**src/rtl/argmax_n.sv**
```systemverilog
`default_nettype none
// ============================================================================
// Module      : argmax_n
// Description : Sequential argmax over IN_NUM captured scores. One comparator
//               scans one element per cycle; the winner is reported as a
//               one-hot vector, a binary index and the winning score.
//               Upstream handshake is pre_finish/i_read, downstream is
//               finish/later_read.
// Revision    : 1.0 - initial release
// ============================================================================
module argmax_n #(
  parameter int IN_NUM      = 10,
  parameter int PIXEL_WIDTH = 18,
  parameter int IDX_WIDTH   = 4,
  parameter int SIGNED_CMP  = 1
) (
  input  logic                            clk,
  input  logic                            rst_n,
  input  logic                            pre_finish,
  output logic                            i_read,
  output logic                            finish,
  input  logic                            later_read,
  input  logic [0:IN_NUM*PIXEL_WIDTH-1]   in_data,
  output logic [0:IN_NUM-1]               out_onehot,
  output logic [IDX_WIDTH-1:0]            out_idx,
  output logic [PIXEL_WIDTH-1:0]          out_max
);

  localparam logic [1:0] S_IDLE = 2'd0;
  localparam logic [1:0] S_BUSY = 2'd1;
  localparam logic [1:0] S_DONE = 2'd2;

  localparam logic [IDX_WIDTH-1:0] C_LAST = IDX_WIDTH'(IN_NUM - 1);

  logic [1:0]             r_state;
  logic [1:0]             w_next_state;
  logic [PIXEL_WIDTH-1:0] r_arr [IN_NUM];
  logic [IDX_WIDTH-1:0]   r_cnt;
  logic [PIXEL_WIDTH-1:0] r_best;
  logic [IDX_WIDTH-1:0]   r_best_idx;

  logic                   w_capture;
  logic                   w_last;
  logic [PIXEL_WIDTH-1:0] w_cur;
  logic                   w_gt;
  logic                   w_take;
  logic [PIXEL_WIDTH-1:0] w_new_best;
  logic [IDX_WIDTH-1:0]   w_new_idx;
  logic [0:IN_NUM-1]      w_onehot;

  assign w_capture = (r_state == S_IDLE) && pre_finish;
  assign w_last    = (r_state == S_BUSY) && (r_cnt == C_LAST);

  // State register
  always_ff @(posedge clk or negedge rst_n) begin
    if (!rst_n) begin
      r_state <= S_IDLE;
    end else begin
      r_state <= w_next_state;
    end
  end

  // Next-state logic; unused encodings fall back to IDLE
  always_comb begin
    w_next_state = S_IDLE;
    case (r_state)
      S_IDLE: w_next_state = pre_finish ? S_BUSY : S_IDLE;
      S_BUSY: w_next_state = w_last ? S_DONE : S_BUSY;
      S_DONE: w_next_state = later_read ? S_IDLE : S_DONE;
      default: w_next_state = S_IDLE;
    endcase
  end

  // Handshake outputs decoded from state; i_read marks the first scan cycle
  always_comb begin
    i_read = (r_state == S_BUSY) && (r_cnt == '0);
    finish = (r_state == S_DONE);
  end

  // Select the element addressed by the scan counter
  always_comb begin
    w_cur = '0;
    for (int i = 0; i < IN_NUM; i++) begin
      if (r_cnt == IDX_WIDTH'(i)) begin
        w_cur = r_arr[i];
      end
    end
  end

  // Single comparator: strictly greater keeps the lower index on ties
  always_comb begin
    if (SIGNED_CMP != 0) begin
      w_gt = $signed(w_cur) > $signed(r_best);
    end else begin
      w_gt = w_cur > r_best;
    end
    w_take     = (r_cnt == '0) || w_gt;
    w_new_best = w_take ? w_cur : r_best;
    w_new_idx  = w_take ? r_cnt : r_best_idx;
  end

  // One-hot decode of the running winner, registered on the last scan edge
  always_comb begin
    w_onehot = '0;
    for (int i = 0; i < IN_NUM; i++) begin
      w_onehot[i] = (w_new_idx == IDX_WIDTH'(i));
    end
  end

  // Capture, scan and result registers
  always_ff @(posedge clk or negedge rst_n) begin
    if (!rst_n) begin
      for (int i = 0; i < IN_NUM; i++) begin
        r_arr[i] <= '0;
      end
      r_cnt      <= '0;
      r_best     <= '0;
      r_best_idx <= '0;
      out_onehot <= '0;
      out_idx    <= '0;
      out_max    <= '0;
    end else begin
      if (w_capture) begin
        for (int i = 0; i < IN_NUM; i++) begin
          r_arr[i] <= in_data[i*PIXEL_WIDTH +: PIXEL_WIDTH];
        end
        r_cnt <= '0;
      end else if (r_state == S_BUSY) begin
        r_best     <= w_new_best;
        r_best_idx <= w_new_idx;
        if (w_last) begin
          r_cnt      <= '0;
          out_onehot <= w_onehot;
          out_idx    <= w_new_idx;
          out_max    <= w_new_best;
        end else begin
          r_cnt <= r_cnt + IDX_WIDTH'(1);
        end
      end
    end
  end

endmodule
`default_nettype wire

```
**config.mk**
```make
export PLATFORM = ihp-sg13g2
export DESIGN_NAME = argmax_n
export DESIGN_NICKNAME = d
export VERILOG_FILES = /design/src/rtl/argmax_n.sv
export SDC_FILE = /design/constraint.sdc
export NUM_CORES = 1
export LEC_CHECK = 0
export BUFFER_PORTS_ARGS = -buffer_cell sg13g2_buf_2
export CAP_MARGIN = 5
export CELL_PAD_IN_SITES_DETAIL_PLACEMENT = 0
export CELL_PAD_IN_SITES_GLOBAL_PLACEMENT = 2
export CORE_MARGIN = 35
export CORE_UTILIZATION = 43
export CTS_CLUSTER_SIZE = 8
export DETAILED_ROUTE_END_ITERATION = 16
export PLACE_DENSITY = 0.91
export RECOVER_POWER = 50
export SETUP_SLACK_MARGIN = 0.2
export SYNTH_ARGS = -nofsm -noshare
export SYNTH_HDL_FRONTEND = slang
export SYNTH_SLANG_ARGS = --single-unit
```
**constraint.sdc**
```tcl
create_clock -name clk -period 6.35 [get_ports clk]
set_input_delay 1.27 -clock clk [delete_from_list [all_inputs] [get_ports clk]]
set_output_delay 1.27 -clock clk [all_outputs]
set_load 0.01 [all_outputs]
```
==> results.cfg, run 1 <==
[worst_setup_path]
critPathMaxStageDelay_ns = 0.32
worstPathArrival_ns = 3.49
start_kind = flop
reg2reg_to = out_idx[3]$_DFFE_PN0P_
cp_max_fo = 8
cp.required_ns = 6.52
worstSetupPathType = flop to flop
endpoint_kind = flop
cp_slowest_cell = nand3b_1
ff2ff_setup_slack_ns = 3.03
path_cells = buf_1 -> buf_1 -> buf_1 -> mux2_1 -> nor2_1 -> o21ai_1 -> a221oi_1 -> xor2_1 -> nand3b_1 -> or4_1 -> o21ai_1 -> a21o_2 -> buf_1 -> buf_1 -> nand3b_1 -> mux2_1
critPathMostFrequentCell = buf_1
r2r_cells = 16
reg2reg_from = r_cnt[2]$_DFFE_PN0P_

[drt]
wl_um = 53300
vias = 8906
wl_metal4_um = 1370
wl_metal3_um = 26500
drt-pass1-iter-count = 4
drcViolationCount = 0
via_per_inst = 6.46
wl_metal2_um = 25400
detail-route-antenna-nets = 0
wire_per_inst_um = 38.7
drtIter0Drc = 437

[timing]
skew_ns = 0.0131
rsz0062_at_grt = no
maxSlewViolCount = 0
fin_crit_sh_pct = 52.3
worstMarginPinSlew_ns = 0.568
slew_headroom_pct = 77.3
setup_ws_ns = 3.03
hold_violations = 0
setup_viol = 0
drv_fanout = 0
max_clock_freq_ghz = 0.301
final.setup.tns_ns = 0
min_period_ns = 3.32

[pwr]
p_leak_nw = 1740
vdd_drop_max_mv = 3.99
powerDensity_mw_per_mm2 = 279
power_mw = 7.10

[global_routing]
grt_pass1_wl_um = 77000
grt_overflow = 0
grt.total_usage_pct = 7.71
grt_max_degree = 9
grt_pass1_vias = 9853
grt_antenna_before_repair = 0

[clocking]
cts_hold_buf = 0
cts_tree = built
cts_setup_buffers = 0
clock_sinks = 240
ctsResizeCount = 0
clk_pin_slew_ns = 0.03
worstSkewPairLatency_ns = 0.30
clockBufferDepth = 3
cts-root-buf = buf_8
htree_levels = 3
cts_made_buffers = 39

[placement]
dpl_worst_slack_ns = 3.10
dp.cells = 1337
dp_hpwl_um = 44600
gp_congestion = 0.557
io_buffers = 217

[layout]
final_nets = 1562
stdcell_count = 1378
nFillCells = 2838
final_util_pct = 50.3
drive_gt1_share_pct = 17.1
area_growth_pct = 14.6
diodes = 0

[hold_path]
hold_path_startpoint = out_idx[2]$_DFFE_PN0P_
hold_class = flop to flop
min_to = out_idx[2]$_DFFE_PN0P_
whs_path_depth = 2

[logic_synthesis]
synthSimpleGateAreaFrac_pct = 13.7
synth_comb_area_leader = multiplexers
synthCells = 1091
synth_area_leaders = dfrbpq_1 (53%), mux2_1 (19%), o21ai_1 (2.6%)
synth.top_cell.area_share_pct = 52.9
synth_top_cell_by_area = dfrbpq_1
yosysSeqAreaShare_pct = 52.9
synth_common_cells = dfrbpq_1 (240), mux2_1 (227), nand2_1 (71)
synth.most_common_cell = dfrbpq_1
ys.flop_type = dfrbpq_1
synthesis.area_mm2 = 0.0222
synth_warnings = 1
synthesis.nets = 1275
synth_compound_area_share_pct = 7.00
yosysUniqueCellTypes = 39
synth_xor_area_share_pct = 0.784
synth_mux_area_share_pct = 19.0
synth.avg_cell_area_um2 = 20.4
ys_ff_latch = 240

[die]
rows = 59
die_y_um = 297
nWellTaps = 0
fp.dieW_um = 297
start_util_pct = 43.9
die_area_mm2 = 0.0884
coreArea_mm2 = 0.0506
io_pins = 218

[status]
status = completed

[run]
maxCapViolations = 0
## cells in the final DEF, fill, tap and decap left out, types with 2 or more instances in the layout
| master | instances |
|---|---|
| nor3_2 | 2 |
| nor3_1 | 11 |
| o21ai_1 | 63 |
| nor4_1 | 3 |
| buf_8 | 9 |
| a221oi_1 | 13 |
| and2_1 | 21 |
| nand2b_1 | 12 |
| or3_1 | 4 |
| nand2_1 | 71 |
| a21o_1 | 21 |
| and3_1 | 5 |
| xor2_1 | 7 |
| nor2_2 | 2 |
| dfrbpq_1 | 240 |
| and4_1 | 10 |
| nor2b_1 | 16 |
| inv_1 | 31 |
| nand3_1 | 62 |
| a21oi_1 | 22 |
| buf_2 | 183 |
| buf_16 | 32 |
| or4_1 | 4 |
| mux2_1 | 227 |
| nor2_1 | 42 |
| a21oi_2 | 2 |
| xnor2_1 | 5 |
| nand4_1 | 29 |
| nand3b_1 | 19 |
| a22oi_1 | 25 |
| buf_1 | 164 |
| or2_1 | 12 |
| mux4_1 | 3 |
| a21o_2 | 2 |
## cell type report
| cell class | instances | area [um2] | share of cell area, % |
|---|---|---|---|
| Sequential cell | 240 | 11800 | 46.2 |
| Multi-Input combinational cell | 718 | 9010 | 35.4 |
| Timing Repair Buffer | 347 | 2850 | 11.2 |
| Clock buffer | 41 | 1660 | 6.54 |
| Inverter | 32 | 176 | 0.691 |
## sequential cells by signal (all words and copies together) (netlist names)
register,flops
r_best_idx,4
out_idx,4
out_onehot,10
r_cnt,4
out_max,18
r_best,18
r_arr,180
r_state,2
## power by group
group          total, mW  switching [mW]  internal [mW]
Clock               1.27           0.436          0.835
Sequential          3.37           0.304           3.07
Combinational       2.46            1.29           1.17
## worst max-delay path: cells and delay by family (launching register included)
family	cells	cell delay, ns
muxes	2	0.42
and+or+nand+nor	4	0.70
buffers and inverters	5	0.96
xor gates and xnor gates	1	0.17
DFF	1	0.23
AOI/OAI and AO/OA	4	0.72
## metrics by stage
step	instance area [um2]	hold WS [ns]
finish	25500	0.278
floorplan	22200	0.281
global placement	23900	0.276
detailed placement	23900	0.277
CTS	25500	0.284
global route	25500	0.300
## how the worst max path moves through the flow
stage | from | endpoint | slack [ns] | cells past startpoint
after global routing | r_cnt[2]$_DFFE_PN0P_ | out_onehot[6]$_DFFE_PN0P_ | 2.71 | 16
final | r_cnt[2]$_DFFE_PN0P_ | out_idx[3]$_DFFE_PN0P_ | 3.03 | 16
after floorplan | pre_finish | r_arr[106]$_DFFE_PN0P_ | 4.20 | 6
after global placement | r_cnt[2]$_DFFE_PN0P_ | r_best[4]$_DFFE_PN0P_ | 3.17 | 16
after CTS | r_cnt[2]$_DFFE_PN0P_ | out_idx[3]$_DFFE_PN0P_ | 3.07 | 16
after detailed placement | r_cnt[2]$_DFFE_PN0P_ | out_onehot[3]$_DFFE_PN0P_ | 3.10 | 16
## per-layer routing
| layer | vias to the layer above | share of wire (%) | global-route usage, % |
|---|---|---|---|
| Metal1 | 4624 | - | - |
| Metal2 | 4122 | 48 | 16.9 |
| Metal3 | 156 | 50 | 14.0 |
| Metal4 | 4 | 2.6 | 0.208 |
| Metal5 | - | 0.051 | 0 |
## cells by family (layout without fill, tap and decap cells)
group                     after synthesis  after routing
AOI/OAI and AO/OA                     148            148
xor gates and xnor gates               12             12
buffers and inverters                 133            420
DFF                                   240            240
muxes                                 230            230
and+or+nand+nor                       328            328
(Power assumes the default switching activity.)
==> run 2: changes to the inputs <==
--- a/config.mk
+++ b/config.mk
@@ -10,10 +10,10 @@
 export CELL_PAD_IN_SITES_DETAIL_PLACEMENT = 0
 export CELL_PAD_IN_SITES_GLOBAL_PLACEMENT = 2
 export CORE_MARGIN = 35
-export CORE_UTILIZATION = 43
+export CORE_UTILIZATION = 36
 export CTS_CLUSTER_SIZE = 8
 export DETAILED_ROUTE_END_ITERATION = 16
-export PLACE_DENSITY = 0.91
+export PLACE_DENSITY = 0.81
 export RECOVER_POWER = 50
 export SETUP_SLACK_MARGIN = 0.2
 export SYNTH_ARGS = -nofsm -noshare
==> constraint.sdc (replaced) <==
create_clock -name clk -period 2.8 [get_ports clk]
set_input_delay 0.56 -clock clk [delete_from_list [all_inputs] [get_ports clk]]
set_output_delay 0.56 -clock clk [all_outputs]
set_load 0.01 [all_outputs]
==> run 2 against run 1 <==
Clock power increased by 130%. Setup slack got worse by 2.7 ns. Fmax is 33% higher. Clock-buffer cell count stayed put. Die area up 15%. Register-to-register slack worse by 2.7 ns. Worst hold slack better by 0.00095 ns. Power increased by 140%. First-iteration DRC count grew 0.46%. Critical endpoint is now out_max[14]$_DFFE_PN0P_.
==> results.cfg, run 2 (synthesized netlist as in run 1, its figures left out) <==
[clocking]
cts_tree = built
worstSkewPairLatency_ns = 0.30
clockBufferDepth = 3
clock_sinks = 240
clk_pin_slew_ns = 0.03
cts-root-buf = buf_8
cts_made_buffers = 39
cts_hold_buf = 0
htree_levels = 3

[die]
die_y_um = 318
fp.dieW_um = 318
io_pins = 218
nWellTaps = 0
start_util_pct = 37.0
rows = 64
coreArea_mm2 = 0.0600
die_area_mm2 = 0.101

[layout]
final_nets = 1635
drive_gt1_share_pct = 21.7
layout_common_cells = dfrbpq_1 (236), mux2_1 (227), buf_2 (218), buf_1 (180), nand2_1 (71)
largest_reg_flops = 180
nFillCells = 3579
reg_top3 = r_arr: 180 flops, out_max: 18 flops, r_best: 18 flops
stdcell_area_mm2 = 0.0264
regMostFlops = r_arr
diodes = 0
area_growth_pct = 18.6
final_util_pct = 43.9
layout_commonest_cell = dfrbpq_1

[worst_setup_path]
endpoint_kind = flop
cp_max_fo = 8
worstPathArrival_ns = 2.68
worstSetupPathType = flop to flop
cp.required_ns = 2.98
start_kind = flop
setup.worst_path.start = r_cnt[0]$_DFFE_PN0P_
reg2reg_from = r_cnt[0]$_DFFE_PN0P_

[placement]
dp_hpwl_um = 47900
io_buffers = 217
dpl_cell_area_mm2 = 0.0243
gp_congestion = 0.565

[timing]
drv_fanout = 0
fin_crit_sh_pct = 89.4
final.setup.tns_ns = 0
rsz0062_at_grt = yes
max_clock_freq_ghz = 0.400
maxSlewViolCount = 0
worstMarginPinSlew_ns = 0.365
skew_ns = 0.0111
hold_violations = 0
setup_viol = 0
slew_headroom_pct = 85.4
min_period_ns = 2.50

[pwr]
vdd_drop_max_mv = 10.9
powerDensity_mw_per_mm2 = 645
p_leak_nw = 2270

[drt]
detail-route-antenna-nets = 0
vias = 9346
wire_per_inst_um = 39.3
drcViolationCount = 0
wl_um = 57000
drt-pass1-iter-count = 5
via_per_inst = 6.44
drtIter0Drc = 439

[global_routing]
grt_antenna_before_repair = 0
grt_overflow = 0
grt_pass1_vias = 10100
grt.total_usage_pct = 7.21
grt_pass1_wl_um = 81700
grt_max_degree = 9

[hold_path]
hold_path_startpoint = out_idx[2]$_DFFE_PN0P_
hold_class = flop to flop

[status]
status = completed

[run]
maxCapViolations = 0
[run 2: layer usage]
metal,GRT usage (%),wire [um],vias to the layer above
Metal1,-,-,4781
Metal5,0,7,-
Metal3,13.6,29300,179
Metal2,15.3,26600,4384
Metal4,0.0618,1190,2
[run 2: critical path, stage by stage (launching register included)]
cell,delay (ns)
dfrbpq_2,0.23
buf_8,0.11
buf_2,0.11
nor3_2,0.06
a21o_1,0.13
a221oi_1,0.28
a21o_1,0.19
o21ai_1,0.08
nand3b_1,0.12
or4_1,0.27
o21ai_1,0.18
a21o_2,0.18
buf_2,0.11
buf_4,0.10
and4_1,0.15
or3_1,0.09
[run 2: worst paths after layout]
kind                       cells after the start                        end  slack (ns)
max reg2reg                                   15    out_max[14]$_DFFE_PN0P_        0.30
max                                           15    out_max[14]$_DFFE_PN0P_        0.30
min reg2reg                                    2     out_idx[2]$_DFFE_PN0P_        0.28
min in group asynchronous                      1     r_arr[159]$_DFFE_PN0P_        0.70
min                                            2     out_idx[2]$_DFFE_PN0P_        0.28
max in group asynchronous                      5  out_onehot[8]$_DFFE_PN0P_        1.05
[run 2: cell type report]
cell class                      count  area [um2]  area share (%)
Clock buffer                       41        1660            6.31
Multi-Input combinational cell    718        9070            34.4
Inverter                           32         176           0.668
Sequential cell                   240       11800            44.6
Timing Repair Buffer              420        3690            14.0
[run 2: metrics by stage]
step                power [mW]  instances  hold WS, ns  setup WS [ns]
global placement          13.6       1374        0.275         0.0879
detailed placement        13.6       1374        0.280         0.0799
global route              17.9       1451        0.296          0.192
finish                    17.0       1451        0.279          0.297
floorplan                 12.2       1091        0.281          0.673
CTS                       16.7       1422        0.288          0.223
[run 2: timing repair]
item | CTS | global route
setup buffers | 7 | 29
pin swaps | 3 | 23
endpoints found under the setup margin | 31 | 53
gates resized for setup | 7 | 49
[run 2: power by group]
group	switching (mW)	internal [mW]	total, mW
registers	0.726	6.96	7.69
logic	3.14	3.29	6.43
clock network	0.989	1.89	2.88
total	4.86	12.1	17.0
==> run 3: changes to the inputs <==
--- a/config.mk
+++ b/config.mk
@@ -10,10 +10,11 @@
 export CELL_PAD_IN_SITES_DETAIL_PLACEMENT = 0
 export CELL_PAD_IN_SITES_GLOBAL_PLACEMENT = 2
 export CORE_MARGIN = 35
-export CORE_UTILIZATION = 36
+export CORE_UTILIZATION = 37
+export CTS_BUF_LIST = sg13g2_buf_2 sg13g2_buf_4 sg13g2_buf_8
 export CTS_CLUSTER_SIZE = 8
 export DETAILED_ROUTE_END_ITERATION = 16
-export PLACE_DENSITY = 0.81
+export PLACE_DENSITY = 0.83
 export RECOVER_POWER = 50
 export SETUP_SLACK_MARGIN = 0.2
 export SYNTH_ARGS = -nofsm -noshare
==> run 3 against run 2 <==
Via count rose by 0.65%. Setup slack improved by 0.0010 ns. Final cell count is 1.5% higher. Combinational power is 3.7% higher. Global-route usage rose by 0.19 points. Sequential power about the same. Sequential share of layout area increased by 0.58 points.
==> results.cfg, run 3 (synthesized netlist as in run 1, its figures left out) <==
[die]
fp.dieW_um = 315
io_pins = 218
die_area_mm2 = 0.0993
nWellTaps = 0
rows = 64
coreArea_mm2 = 0.0592
die_y_um = 315
start_util_pct = 37.5

[run]
maxCapViolations = 0

[drt]
via_per_inst = 6.39
wl_um = 57300
drt-pass1-iter-count = 5
drtIter0Drc = 440
drcViolationCount = 0
detail-route-antenna-nets = 0
vias = 9407
wire_per_inst_um = 38.9

[worst_setup_path]
cp_max_fo = 8
endpoint_kind = flop
start_kind = flop
setup.worst_path.start = r_cnt[2]$_DFFE_PN0P_
cp.required_ns = 2.96
worstPathArrival_ns = 2.66
reg2reg_from = r_cnt[2]$_DFFE_PN0P_
worstSetupPathType = flop to flop

[pwr]
p_sw_share_pct = 29.5
p_switching_mw = 4.81
p_seq_share_pct = 47.2
clkPwrFrac_pct = 11.9
vdd_drop_max_mv = 14.9
internal-power_mw = 11.5
p_leak_nw = 2240
powerDensity_mw_per_mm2 = 627
p_comb_share_pct = 40.9

[layout]
diodes = 0
stdcell_count = 1473
nFillCells = 3511
drive_gt1_share_pct = 23.4
layout_common_cells = dfrbpq_1 (237), buf_2 (233), mux2_1 (227), buf_1 (176), nand2_1 (70)
regMostFlops = r_arr
reg_top3 = r_arr: 180 flops, out_max: 18 flops, r_best: 18 flops
area_growth_pct = 17.1
largest_reg_flops = 180
layout_commonest_cell = dfrbpq_1
final_nets = 1657

[clocking]
cts_made_buffers = 39
cts-root-buf = buf_8
cts_hold_buf = 0
clockBufferDepth = 3
clk_pin_slew_ns = 0.03
htree_levels = 3
cts_tree = built
clock_sinks = 240
worstSkewPairLatency_ns = 0.28

[placement]
gp_congestion = 0.563
dp_hpwl_um = 47600
io_buffers = 217
dp.cells = 1385

[status]
status = completed

[timing]
rsz0062_at_grt = yes
slew_headroom_pct = 80.7
skew_ns = 0.0103
setup_viol = 0
drv_fanout = 0
final.setup.tns_ns = 0
min_period_ns = 2.50
fin_crit_sh_pct = 89.4
hold_violations = 0
max_clock_freq_ghz = 0.400
worstMarginPinSlew_ns = 0.484
maxSlewViolCount = 0

[global_routing]
grt_pass1_wl_um = 81200
use_metal3_pct = 13.4
top_usage_layer = Metal2
grt_pass1_vias = 10200
grt_use_metal2_pct = 16.4
grt_overflow = 0
grt_antenna_before_repair = 0
grt_max_degree = 9
grt.total_usage_pct = 7.40
grt_use_metal4_pct = 0.0257

[hold_path]
hold_path_startpoint = out_onehot[1]$_DFFE_PN0P_
hold_class = flop to flop
-- run 3: final timing paths --
kind | end | slack [ns] | cells after the start
setup / recovery | r_best[10]$_DFFE_PN0P_ | 0.30 | 16
hold / removal | out_onehot[1]$_DFFE_PN0P_ | 0.28 | 2
setup reg to reg | r_best[10]$_DFFE_PN0P_ | 0.30 | 16
hold reg to reg | out_onehot[1]$_DFFE_PN0P_ | 0.28 | 2
max in group asynchronous | out_idx[1]$_DFFE_PN0P_ | 1.41 | 4
min in group asynchronous | r_arr[69]$_DFFE_PN0P_ | 0.62 | 1
-- run 3: per-layer routing --
layer   vias up  wire (um)
Metal1     4848          -
Metal2     4383      27500
Metal3      176      28700
Metal4        0       1200
Metal5        -          0
-- run 3: cell type report --
cell class              count  area (um2)  area share (%)
inverters                  32         180           0.691
multi-input cells         718        9110            35.0
repair buffers            442        4000            15.4
flip-flops and latches    240       11800            45.2
clock buffers              41         967            3.72
-- run 3: power groups by stage --
stage	clock network, mW	logic, mW	registers [mW]
floorplan	0	4.84	7.39
global placement	0	5.90	7.73
detailed placement	0	5.99	7.74
CTS	1.95	6.18	7.70
global route	2.08	7.26	7.82
finish	1.94	6.67	7.69
-- run 3: what timing repair did --
item	in CTS	in global routing
endpoints found under the setup margin	45	53
setup buffers	16	31
gates resized for setup	19	54
pin swaps	10	22
-- run 3: critical path: stages (launching register included) --
cell and delay, ns:
dfrbpq_2 0.25, buf_2 0.14, buf_2 0.11, nand2b_1 0.09, a21o_1 0.14, o21ai_1 0.12, a221oi_1 0.14, buf_1 0.12
xor2_1 0.11, nand3b_1 0.12, or4_1 0.30, nor2_2 0.10, nor2_1 0.04, a221oi_1 0.21, buf_8 0.14, buf_2 0.09
mux2_1 0.16
-- run 3: metrics by stage --
| step | total power [mW] | instance area, um2 | setup slack [ns] | hold WS, ns | utilization, % |
|---|---|---|---|---|---|
| after floorplan | 12.2 | 22200 | 0.673 | 0.281 | - |
| after global placement | 13.6 | 24400 | 0.137 | 0.277 | 41.3 |
| after detailed placement | 13.7 | 24400 | 0.0539 | 0.276 | 41.3 |
| after CTS | 15.8 | 25600 | 0.206 | 0.286 | 43.2 |
| after global routing | 17.2 | 26000 | 0.130 | 0.297 | 43.9 |
| final | 16.3 | 26000 | 0.298 | 0.280 | 43.9 |
